**config.mk**
```make
export PLATFORM = ihp-sg13g2
export DESIGN_NAME = sdf_fft_sequencer_flat
export DESIGN_NICKNAME = d
export VERILOG_FILES = /design/src/rtl/sdf_fft_pkg.sv /design/src/rtl/sdf_fft_sequencer_if.sv /design/src/rtl/sdf_fft_sequencer_streamer.sv /design/src/rtl/sdf_fft_sequencer.sv /design/src/flat_wrapper.sv
export SDC_FILE = /design/constraint.sdc
export NUM_CORES = 1
export LEC_CHECK = 0
export ABC_CLOCK_PERIOD_IN_PS = 3600
export BUFFER_PORTS_ARGS = -buffer_cell sg13g2_buf_2
export CORE_MARGIN = 35
export CORE_UTILIZATION = 44
export CTS_BUF_LIST = sg13g2_buf_2
export CTS_CLUSTER_DIAMETER = 150
export DETAILED_ROUTE_END_ITERATION = 6
export PLACE_DENSITY = 0.74
export RECOVER_POWER = 50
export REMOVE_ABC_BUFFERS = 1
export SLEW_MARGIN = 20
export SYNTH_ARGS = -nofsm -noshare
export SYNTH_HDL_FRONTEND = slang
export SYNTH_SLANG_ARGS = --single-unit
```
**constraint.sdc**
```tcl
create_clock -name clk -period 3.6 [get_ports clk]
set_input_delay 1.08 -clock clk [delete_from_list [all_inputs] [get_ports clk]]
set_output_delay 1.08 -clock clk [all_outputs]
set_load 0.01 [all_outputs]
```
**src/rtl/sdf_fft_pkg.sv**
```systemverilog
// Shared definitions for the SDF FFT stage sequencer and its output streamer:
// state enums, the default stage count and the per-stage hold length.
package sdf_fft_pkg;

    localparam int DEFAULT_NFFT          = 128;
    localparam int DEFAULT_STAGE_LATENCY = 3;
    localparam int LOG2N                 = $clog2(DEFAULT_NFFT);

    typedef enum logic [0:0] {
        SEQ_IDLE  = 1'b0,
        SEQ_STAGE = 1'b1
    } seq_state_t;

    typedef enum logic [0:0] {
        STRM_IDLE   = 1'b0,
        STRM_STREAM = 1'b1
    } strm_state_t;

    // Stage k handles NFFT>>(k+1) samples and is held a little longer so the
    // butterfly and twiddle pipeline can drain before the next stage starts.
    function automatic int stage_len(input int k,
                                     input int nfft    = DEFAULT_NFFT,
                                     input int latency = DEFAULT_STAGE_LATENCY);
        return (nfft >> (k + 1)) + latency + 1;
    endfunction

endpackage

```
**src/rtl/sdf_fft_sequencer_if.sv**
```systemverilog
// Handshake and status bundle between the correlation control (master) and
// the SDF stage sequencer (slave).
interface sdf_fft_sequencer_if #(
    parameter int NFFT = 128
);
    localparam int LOG2N_W = $clog2(NFFT);
    localparam int SIDX_W  = $clog2(LOG2N_W) + 1;

    logic               start;
    logic               inverse;
    logic               abort;
    logic               ready;
    logic [LOG2N_W-1:0] stage_en;
    logic [SIDX_W-1:0]  stage_idx;
    logic               frame_inverse;
    logic               end_fft;
    logic               data_valid;
    logic [LOG2N_W-1:0] out_idx;
    logic               out_inverse;

    modport master (
        output start, inverse, abort,
        input  ready, stage_en, stage_idx, frame_inverse,
               end_fft, data_valid, out_idx, out_inverse
    );

    modport slave (
        input  start, inverse, abort,
        output ready, stage_en, stage_idx, frame_inverse,
               end_fft, data_valid, out_idx, out_inverse
    );

endinterface

```
**src/rtl/sdf_fft_sequencer_streamer.sv**
```systemverilog
// sdf_out_streamer: after the last butterfly stage finishes, streams an
// NFFT-cycle output-valid window with a running sample index and the frame's
// mode tag. Optional macro SDF_SEQ_OVERLAP_EN adds a check that no handoff
// arrives while a previous frame is still streaming.
module sdf_out_streamer
    import sdf_fft_pkg::*;
#(
    parameter int NFFT = 128
) (
    input  logic                    clk,
    input  logic                    rst,
    input  logic                    abort,
    input  logic                    handoff,
    input  logic                    mode,
    output logic                    data_valid,
    output logic                    end_fft,
    output logic [$clog2(NFFT)-1:0] out_idx,
    output logic                    out_inverse,
    output logic                    busy_next
);

    localparam int               IDX_W    = $clog2(NFFT);
    localparam logic [IDX_W-1:0] LAST_IDX = IDX_W'(NFFT - 1);

    strm_state_t      state;
    strm_state_t      state_n;
    logic [IDX_W-1:0] idx_n;
    logic             dv_n;
    logic             end_n;
    logic             inv_n;

    // State register
    always_ff @(posedge clk or posedge rst) begin
        if (rst) begin
            state <= STRM_IDLE;
        end else begin
            state <= state_n;
        end
    end

    // Next state: a handoff opens the window, the last index closes it
    always_comb begin
        state_n = state;
        if (abort) begin
            state_n = STRM_IDLE;
        end else begin
            case (state)
                STRM_IDLE:   if (handoff) state_n = STRM_STREAM;
                STRM_STREAM: if (out_idx == LAST_IDX) state_n = STRM_IDLE;
                default:     state_n = STRM_IDLE;
            endcase
        end
    end

    // Next output values; the mode tag is captured only when a window opens
    always_comb begin
        idx_n = '0;
        dv_n  = (state_n == STRM_STREAM);
        end_n = (state == STRM_IDLE) && (state_n == STRM_STREAM);
        inv_n = out_inverse;
        if (abort) begin
            inv_n = 1'b0;
        end else begin
            if (state == STRM_IDLE && handoff) begin
                inv_n = mode;
            end
            if (state == STRM_STREAM && state_n == STRM_STREAM) begin
                idx_n = out_idx + IDX_W'(1);
            end
        end
        busy_next = (state_n == STRM_STREAM);
    end

    // Registered outputs
    always_ff @(posedge clk or posedge rst) begin
        if (rst) begin
            data_valid  <= 1'b0;
            end_fft     <= 1'b0;
            out_idx     <= '0;
            out_inverse <= 1'b0;
        end else begin
            data_valid  <= dv_n;
            end_fft     <= end_n;
            out_idx     <= idx_n;
            out_inverse <= inv_n;
        end
    end

`ifdef SDF_SEQ_OVERLAP_EN
    // With overlapping frames a new handoff must never land on an active stream
    always @(posedge clk) begin
        if (!rst && !abort && handoff) begin
            assert (state == STRM_IDLE);
        end
    end
`endif

endmodule

```
**src/rtl/sdf_fft_sequencer.sv**
```systemverilog
// sdf_fft_sequencer: steps a one-hot stage enable through all log2(NFFT)
// SDF butterfly stages, then hands the frame to the output streamer.
// Optional macro SDF_SEQ_OVERLAP_EN lets a new frame enter the stages while
// the previous one is still streaming out.
module sdf_fft_sequencer
    import sdf_fft_pkg::*;
#(
    parameter int NFFT          = 128,
    parameter int STAGE_LATENCY = 3
) (
    input  logic                clk,
    input  logic                rst,
    sdf_fft_sequencer_if.slave  bus
);

    localparam int                N_STAGES   = $clog2(NFFT);
    localparam int                SIDX_W     = $clog2(N_STAGES) + 1;
    localparam int                CNT_W      = $clog2(NFFT / 2 + STAGE_LATENCY + 1);
    localparam logic [SIDX_W-1:0] LAST_STAGE = SIDX_W'(N_STAGES - 1);

    seq_state_t          state;
    seq_state_t          state_n;
    logic [SIDX_W-1:0]   stage;
    logic [SIDX_W-1:0]   stage_n;
    logic [CNT_W-1:0]    cnt;
    logic [CNT_W-1:0]    cnt_n;
    logic                terminal;
    logic                handoff;
    logic                finv_n;
    logic                ready_n;
    logic                strm_busy_n;
    logic [N_STAGES-1:0] stage_en_n;
    logic [SIDX_W-1:0]   stage_idx_n;

    // State register together with the active stage and its cycle counter
    always_ff @(posedge clk or posedge rst) begin
        if (rst) begin
            state <= SEQ_IDLE;
            stage <= '0;
            cnt   <= '0;
        end else begin
            state <= state_n;
            stage <= stage_n;
            cnt   <= cnt_n;
        end
    end

    // Next state: accept a frame, advance stages at terminal count, hand off after the last
    always_comb begin
        state_n  = state;
        stage_n  = stage;
        cnt_n    = cnt;
        handoff  = 1'b0;
        finv_n   = bus.frame_inverse;
        terminal = (int'(cnt) == stage_len(int'(stage), NFFT, STAGE_LATENCY) - 1);
        if (bus.abort) begin
            state_n = SEQ_IDLE;
            stage_n = '0;
            cnt_n   = '0;
            finv_n  = 1'b0;
        end else begin
            case (state)
                SEQ_IDLE: begin
                    if (bus.start && bus.ready) begin
                        state_n = SEQ_STAGE;
                        stage_n = '0;
                        cnt_n   = '0;
                        finv_n  = bus.inverse;
                    end
                end
                SEQ_STAGE: begin
                    if (terminal) begin
                        cnt_n = '0;
                        if (stage == LAST_STAGE) begin
                            state_n = SEQ_IDLE;
                            stage_n = '0;
                            handoff = 1'b1;
                        end else begin
                            stage_n = stage + SIDX_W'(1);
                        end
                    end else begin
                        cnt_n = cnt + CNT_W'(1);
                    end
                end
                default: begin
                    state_n = SEQ_IDLE;
                    stage_n = '0;
                    cnt_n   = '0;
                end
            endcase
        end
    end

    // Next output values derived from where the machines are heading
    always_comb begin
        stage_en_n  = '0;
        stage_idx_n = '0;
        if (state_n == SEQ_STAGE) begin
            stage_en_n  = N_STAGES'(1) << stage_n;
            stage_idx_n = stage_n;
        end
`ifdef SDF_SEQ_OVERLAP_EN
        ready_n = (state_n == SEQ_IDLE);
`else
        ready_n = (state_n == SEQ_IDLE) && !strm_busy_n;
`endif
    end

    // Registered outputs
    always_ff @(posedge clk or posedge rst) begin
        if (rst) begin
            bus.ready         <= 1'b1;
            bus.stage_en      <= '0;
            bus.stage_idx     <= '0;
            bus.frame_inverse <= 1'b0;
        end else begin
            bus.ready         <= ready_n;
            bus.stage_en      <= stage_en_n;
            bus.stage_idx     <= stage_idx_n;
            bus.frame_inverse <= finv_n;
        end
    end

    sdf_out_streamer #(
        .NFFT (NFFT)
    ) u_streamer (
        .clk         (clk),
        .rst         (rst),
        .abort       (bus.abort),
        .handoff     (handoff),
        .mode        (bus.frame_inverse),
        .data_valid  (bus.data_valid),
        .end_fft     (bus.end_fft),
        .out_idx     (bus.out_idx),
        .out_inverse (bus.out_inverse),
        .busy_next   (strm_busy_n)
    );

endmodule

```
**src/flat_wrapper.sv**
```systemverilog
// flat-port wrapper written by rule: the top's interface ports become plain ports
module sdf_fft_sequencer_flat import sdf_fft_pkg::*;
#(
    parameter int NFFT          = 128,
    parameter int STAGE_LATENCY = 3
)
  (clk, rst, bus_start, bus_inverse, bus_abort, bus_ready, bus_stage_en, bus_stage_idx, bus_frame_inverse, bus_end_fft, bus_data_valid, bus_out_idx, bus_out_inverse);
  sdf_fft_sequencer_if #(.NFFT(NFFT)) bus_i ();
  input  logic clk;
  input  logic rst;
  input wire logic [$bits(bus_i.start)-1:0] bus_start;
  input wire logic [$bits(bus_i.inverse)-1:0] bus_inverse;
  input wire logic [$bits(bus_i.abort)-1:0] bus_abort;
  output wire logic [$bits(bus_i.ready)-1:0] bus_ready;
  output wire logic [$bits(bus_i.stage_en)-1:0] bus_stage_en;
  output wire logic [$bits(bus_i.stage_idx)-1:0] bus_stage_idx;
  output wire logic [$bits(bus_i.frame_inverse)-1:0] bus_frame_inverse;
  output wire logic [$bits(bus_i.end_fft)-1:0] bus_end_fft;
  output wire logic [$bits(bus_i.data_valid)-1:0] bus_data_valid;
  output wire logic [$bits(bus_i.out_idx)-1:0] bus_out_idx;
  output wire logic [$bits(bus_i.out_inverse)-1:0] bus_out_inverse;
  assign bus_i.start = bus_start;
  assign bus_i.inverse = bus_inverse;
  assign bus_i.abort = bus_abort;
  assign bus_ready = bus_i.ready;
  assign bus_stage_en = bus_i.stage_en;
  assign bus_stage_idx = bus_i.stage_idx;
  assign bus_frame_inverse = bus_i.frame_inverse;
  assign bus_end_fft = bus_i.end_fft;
  assign bus_data_valid = bus_i.data_valid;
  assign bus_out_idx = bus_i.out_idx;
  assign bus_out_inverse = bus_i.out_inverse;
  sdf_fft_sequencer #(.NFFT(NFFT), .STAGE_LATENCY(STAGE_LATENCY)) u_core (.clk(clk), .rst(rst), .bus(bus_i));
endmodule
```
### After elaboration in Yosys (flattened, before gate mapping)

Index checks and enable logic that the tools add are counted.

| storage, ports and cells | value |
|---|---|
| bits in registers | 35 |
| output and inout bits | 23 |
| bits of input ports | 5 |

| cells by class | value |
|---|---|
| reduce and logical (&&, ||, !) cells | 9 |
| equality and inequality tests | 5 |
| shift operators | 2 |
| bitwise operators | 3 |
| $add $sub $neg | 7 |
| mux-type cells | 31 |

Operators with widths:

| operator | number |
|---|---|
| 7-bit 2-to-1 mux | 6 |
| 32-bit by 2-bit adder with 32-bit output, second input constant | 1 |
| 32-bit by 3-bit adder with 32-bit output, second input constant | 1 |
| 8-bit by 32-bit == test with 1-bit output | 1 |
| 8-bit by 32-bit right shift with 32-bit output, first input constant | 1 |
| 32-bit by 2-bit subtractor with 32-bit output, second input constant | 1 |
| 4-bit 2-to-1 mux | 5 |
| 1-bit 2-to-1 mux | 16 |
| 7-bit by 1-bit adder with 7-bit output, second input constant | 2 |
| 7-bit case mux with 2 select lines | 1 |
| 4-bit case mux with 2 select lines | 1 |
| 7-bit == test, second input constant | 1 |
| 1-bit by 4-bit left shift with 7-bit output, first input constant | 1 |
| 4-bit by 1-bit adder with 5-bit output, second input constant | 1 |
| 1-bit logical AND | 5 |
| 4-bit by 1-bit adder with 4-bit output, second input constant | 1 |
| 4-bit by 3-bit == test with 1-bit output, second input constant | 1 |
| 1-bit case mux with 2 select lines | 2 |
| 2-bit nonzero test | 2 |
| 3-bit by 2-bit inequality test with 1-bit output, second input constant | 1 |
| 1-bit NOT | 3 |
| 2-bit inequality test, second input constant | 1 |
| 2-bit AND reduction | 1 |
| 1-bit logical NOT | 1 |

### Logic depth before layout (Yosys ltp)

| logic depth | value |
|---|---|
| word-level depth | 15 |
| gate-level depth with buffers | 10 |

### Modules after synthesis

Synthesis repeated with hierarchy kept, for this count alone.

| unflattened totals | value |
|---|---|
| cells, all modules | 186 |
| area, all modules | 3204.2 sq um |

By module, submodules not included:

| module | cells each | instances | seq. area each (sq um) | area an instance (sq um) |
|---|---|---|---|---|
| sdf_fft_sequencer | 147 | 1 | 1224.7 | 2411.3 |
| sdf_out_streamer | 39 | 1 | 489.9 | 792.9 |

### Worst setup path after synthesis

OpenSTA, ideal clock, no wires.

| path | value |
|---|---|
| kind | in2reg |
| start point | in bus_start |
| end point | reg u_core.cnt[6] |
| arrival time | 1951 ps |
| path buffers | 0 |
| path slack | 1527 ps |
| library setup time | 123 ps |
| cell stages on the path | 8 |
| cell sequence | nor2b_1 nor2_1 nand2_1 and3_1 and4_1 nand2_1 or4_1 a21oi_1 |

| between the ends | value |
|---|---|
| word-level cells in the longest chain between the ends | 2 |

Ends and longest elaborated chain:

| item | line | source |
|---|---|---|
| start, declared | flat_wrapper.sv:11 | `input wire logic [$bits(bus_i.start)-1:0] bus_start;` |
| 1-bit logical AND | sdf_fft_sequencer.sv:64 | `if (bus.start && bus.ready) begin` |
| 3-bit by 2-bit inequality test with 1-bit output (no line) | - |  |
| end signal, assigned | sdf_fft_sequencer.sv:44 | `cnt <= cnt_n;` |
| end, declared | sdf_fft_sequencer.sv:25 | `logic [CNT_W-1:0] cnt;` |

No other way between the ends.
A chain may end at the register's enable or synchronous reset.

### Final worst setup path

| path | value |
|---|---|
| start point | in bus_abort |
| end point | reg u_core.cnt[6] |

| between the ends | value |
|---|---|
| word-level cells in the longest chain between the ends | 1 |

Ends and longest elaborated chain:

| item | line | source |
|---|---|---|
| start, declared | flat_wrapper.sv:13 | `input wire logic [$bits(bus_i.abort)-1:0] bus_abort;` |
| 3-bit by 2-bit inequality test with 1-bit output (no line) or 7-bit 2-to-1 mux (tied branches) | - |  |

Parallel ways exist; a longest one is shown, timed or not.

==> impl_metrics.py <==
metrics = {
    "pwr": {
        "ir_worst_vdd_mv": 1.05,
        "power_leakage_nw": 236,
        "switching_share_pct": 15.3,
        "pwr_density_cell_mw_per_mm2": 190,
        "power.share.clock_pct": 20.0,
        "combPwrFrac_pct": 3.7,
        "p_sw_w": 0.000106,
        "seq_power_share_pct": 76.3,
        "internal_power_w": 0.000589,
    },
    "timing": {
        "worstMarginPinSlew_ps": 345,
        "relSlewSlack_pct": 86.2,
        "slew_violations": 0,
        "fin_ws_ps": 1430,
        "fin_skew_ps": 13.1,
        "hold_viol": 0,
        "rsz0062_at_grt": "false",
        "tns_ps": 0,
        "period_needed_ps": 2170,
        "drv_fanout": 0,
        "post-route-period-util_pct": 60.2,
        "timing.fmax_mhz": 462,
        "setup_viol": 0,
    },
    "layout": {
        "final_cell_area_mm2": 0.00366,
        "fill_cells": 442,
        "n_antenna_cell": 0,
        "multi_input_area_mm2": 0.00150,
        "utilization_pct": 50.1,
        "num-nets-final": 249,
        "area.sequential_mm2": 0.00171,
        "layout-drive-gt1-share_pct": 9.72,
        "area_delta_synth_final_pct": 7.74,
        "fin_cells": 247,
    },
    "placed_design": {
        "pre_cts_ws_ps": 1270,
        "place_congestion": 0.490,
        "dpl.hpwl_um": 4710,
        "dpl_cell_area_mm2": 0.00359,
        "dp.cells": 233,
        "io_buffers": 27,
    },
    "detailed_routing": {
        "vias": 1525,
        "routed_via_density": 6.17,
        "dr.first_iter.drc_count": 109,
        "ant_nets": 0,
        "wl_metal2_um": 3040,
        "wl_metal4_um": 163,
        "wirelength_um": 5940,
        "remaining_drc_errors": 0,
        "firstDrtPassIters": 4,
        "routed-wl-metal3_um": 2740,
        "wl_per_cell_um": 24.1,
    },
    "yosys": {
        "synth_common_cells": "dfrbpq_1 (35), nor2_1 (25), nand2_1 (21)",
        "yosysTopAreaCell": "dfrbpq_1",
        "synth_top_area_share_pct": 50.4,
        "ys_seq_area_share_pct": 50.4,
        "yosysWarnings": 1,
        "synthCells": 201,
        "ys.flop_type": "dfrbpq_1",
        "syn_avg_cell_area_um2": 16.9,
        "ys_top_cells_by_area": "dfrbpq_1 (50%), nor2_1 (5.3%), nand2_1 (4.5%)",
        "ys_ff_latch": 35,
        "synth_most_common_cell": "dfrbpq_1",
        "synthDistinctLibCells": 33,
        "syn_area_mm2": 0.00340,
    },
    "critical_path": {
        "critPathRequiredTime_ps": 3720,
        "critPathTopFamily": "simple AND/OR/NAND/NOR gates",
        "startpoint_type": "primary input",
        "max_stage_delay_ps": 210,
        "end_kind": "flop",
        "arrival_ps": 2290,
        "rr_startpoint": "u_core.stage[0]",
        "worstRegToRegCells": 9,
        "crit_buf_inv": 3,
        "rrSetupSlack_ps": 1490,
        "slowest_stage": "buf_1",
        "path_cells": "buf_1 -> buf_1 -> inv_1 -> nand2_1 -> and3_1 -> and4_1 -> nand2_1 -> or4_1 -> a21oi_1",
        "crit_type": "in -> reg",
        "crit_fanout": 8,
        "r2r_end": "u_core.bus.stage_en[0]",
    },
    "clocking": {
        "post_cts_resized": 0,
        "cts_max_path_buffers": 2,
        "cts_sinks": 35,
        "clkLatencyLatePin_ps": 240,
        "cts_max_level": 3,
        "cts_hold_buf": 0,
        "cts_tree": "built",
        "cts_setup_buffers": 0,
        "cts_inserted_buffers": 9,
        "cts_root_buffer": "buf_2",
        "clk_pin_slew_ps": 70,
    },
    "die": {
        "start_util_pct": 46.5,
        "coreArea_mm2": 0.00730,
        "boundaryPins": 28,
        "num_rows": 22,
        "nWellTaps": 0,
        "die_area_mm2": 0.0249,
        "die_w_um": 158,
        "chipHeight_um": 158,
    },
    "global_route": {
        "grtUsagemetal4_pct": 0.326,
        "antenna_found_initial": 0,
        "track_usage_pct": 3.35,
        "grt_max_degree": 9,
        "gr-usage-metal2_pct": 7.73,
        "grt_overflow": 0,
        "grt_first_pass_wirelength_um": 9140,
        "grt_pass1_vias": 1514,
        "grt_util_metal3_pct": 5.59,
        "gr-max-usage-layer": "Metal2",
    },
    "hold_path": {
        "hold_path.class": "reg -> reg",
        "min_from": "u_core.bus.frame_inverse",
        "holdPathEnd": "u_core.bus.frame_inverse",
        "hold_depth": 2,
    },
    "outcome": {
        "status": "finished clean",
    },
    "run": {
        "maxCapViolCount": 0,
    },
}
==> placed cells by master (no fill, tap or decap), drive strengths merged, types with 2 or more instances in the layout <==
| master | instances |
|---|---|
| or4 | 2 |
| buf | 47 |
| and2 | 9 |
| dfrbpq | 35 |
| nand2b | 2 |
| xnor2 | 7 |
| mux2 | 4 |
| nor3 | 7 |
| xor2 | 6 |
| nand4 | 6 |
| nand3b | 3 |
| a21oi | 6 |
| nor2b | 12 |
| o21ai | 8 |
| or2 | 3 |
| nand2 | 21 |
| a22oi | 2 |
| nand3 | 11 |
| inv | 15 |
| nor4 | 8 |
| a21o | 3 |
| nor2 | 26 |
==> power groups by stage <==
stage | Clock [W] | Combinational (W) | Sequential [W]
2_1_floorplan | 0 | 0.0000159 | 0.000540
3_3_place_gp | 0 | 0.0000261 | 0.000540
3_5_place_dp | 0 | 0.0000262 | 0.000540
4_1_cts | 0.000144 | 0.0000263 | 0.000531
5_1_grt | 0.000156 | 0.0000285 | 0.000530
6_report | 0.000139 | 0.0000256 | 0.000531
==> flip-flops by register name, summed over array words and instances (netlist names) <==
| register | cells |
|---|---|
| u_core.u_streamer.out_idx | 7 |
| u_core.bus.frame_inverse | 1 |
| u_core.stage | 4 |
| u_core.bus.stage_idx | 4 |
| u_core.bus.ready | 1 |
| u_core.bus.stage_en | 7 |
| u_core.cnt | 7 |
| u_core.u_streamer.data_valid | 1 |
| u_core.u_streamer.end_fft | 1 |
| u_core.u_streamer.out_inverse | 1 |
| u_core.state | 1 |
==> cells by family (layout without fill, tap and decap cells) <==
| family | after synthesis | after routing | share of synthesized area (%) |
|---|---|---|---|
| AOI/OAI and AO/OA | 20 | 20 | 6.08 |
| DFF | 35 | 35 | 50.4 |
| xor gates and xnor gates | 13 | 13 | 5.55 |
| buffers and inverters | 16 | 62 | 5.50 |
| and+or+nand+nor | 113 | 113 | 30.3 |
| muxes | 4 | 4 | 2.13 |
==> worst max path at each step <==
stage               slack, ps                      to  cells after the start            start
finish                   1430           u_core.cnt[6]                      9        bus_abort
global route             1310  u_core.bus.stage_en[4]                      9  u_core.stage[0]
CTS                      1540           u_core.cnt[6]                      9        bus_abort
detailed placement       1270           u_core.cnt[6]                      9        bus_abort
global placement         1300           u_core.cnt[6]                      9        bus_abort
floorplan                1530           u_core.cnt[6]                      8        bus_start
==> layer usage <==
layer | up-vias | part of all wire (%)
Metal5 | - | 0
Metal4 | 0 | 2.7
Metal3 | 25 | 46
Metal2 | 701 | 51
Metal1 | 799 | -
==> stage by stage <==
| step | hold slack (ps) | power, W |
|---|---|---|
| 2_1_floorplan | 301 | 0.000555 |
| 3_3_place_gp | 304 | 0.000566 |
| 3_5_place_dp | 314 | 0.000566 |
| 4_1_cts | 331 | 0.000701 |
| 5_1_grt | 354 | 0.000715 |
| 6_report | 329 | 0.000696 |
==> area by class of cell <==
type,instances,area share [%]
flip-flops and latches,35,46.8
multi-input cells,150,40.8
repair buffers,38,7.92
clock buffers,9,2.23
inverters,10,1.49
clock inverters,5,0.743
==> worst reg2reg max path, delay by kind of cell (launching register included) <==
| family | cells | stage delay (ps) |
|---|---|---|
| AO/OA/AOI/OAI | 3 | 670 |
| XOR/XNOR | 1 | 100 |
| buffers and inverters | 1 | 190 |
| flip-flops | 1 | 260 |
| AND/OR/NAND/NOR | 4 | 780 |
(Power assumes the default switching activity.)
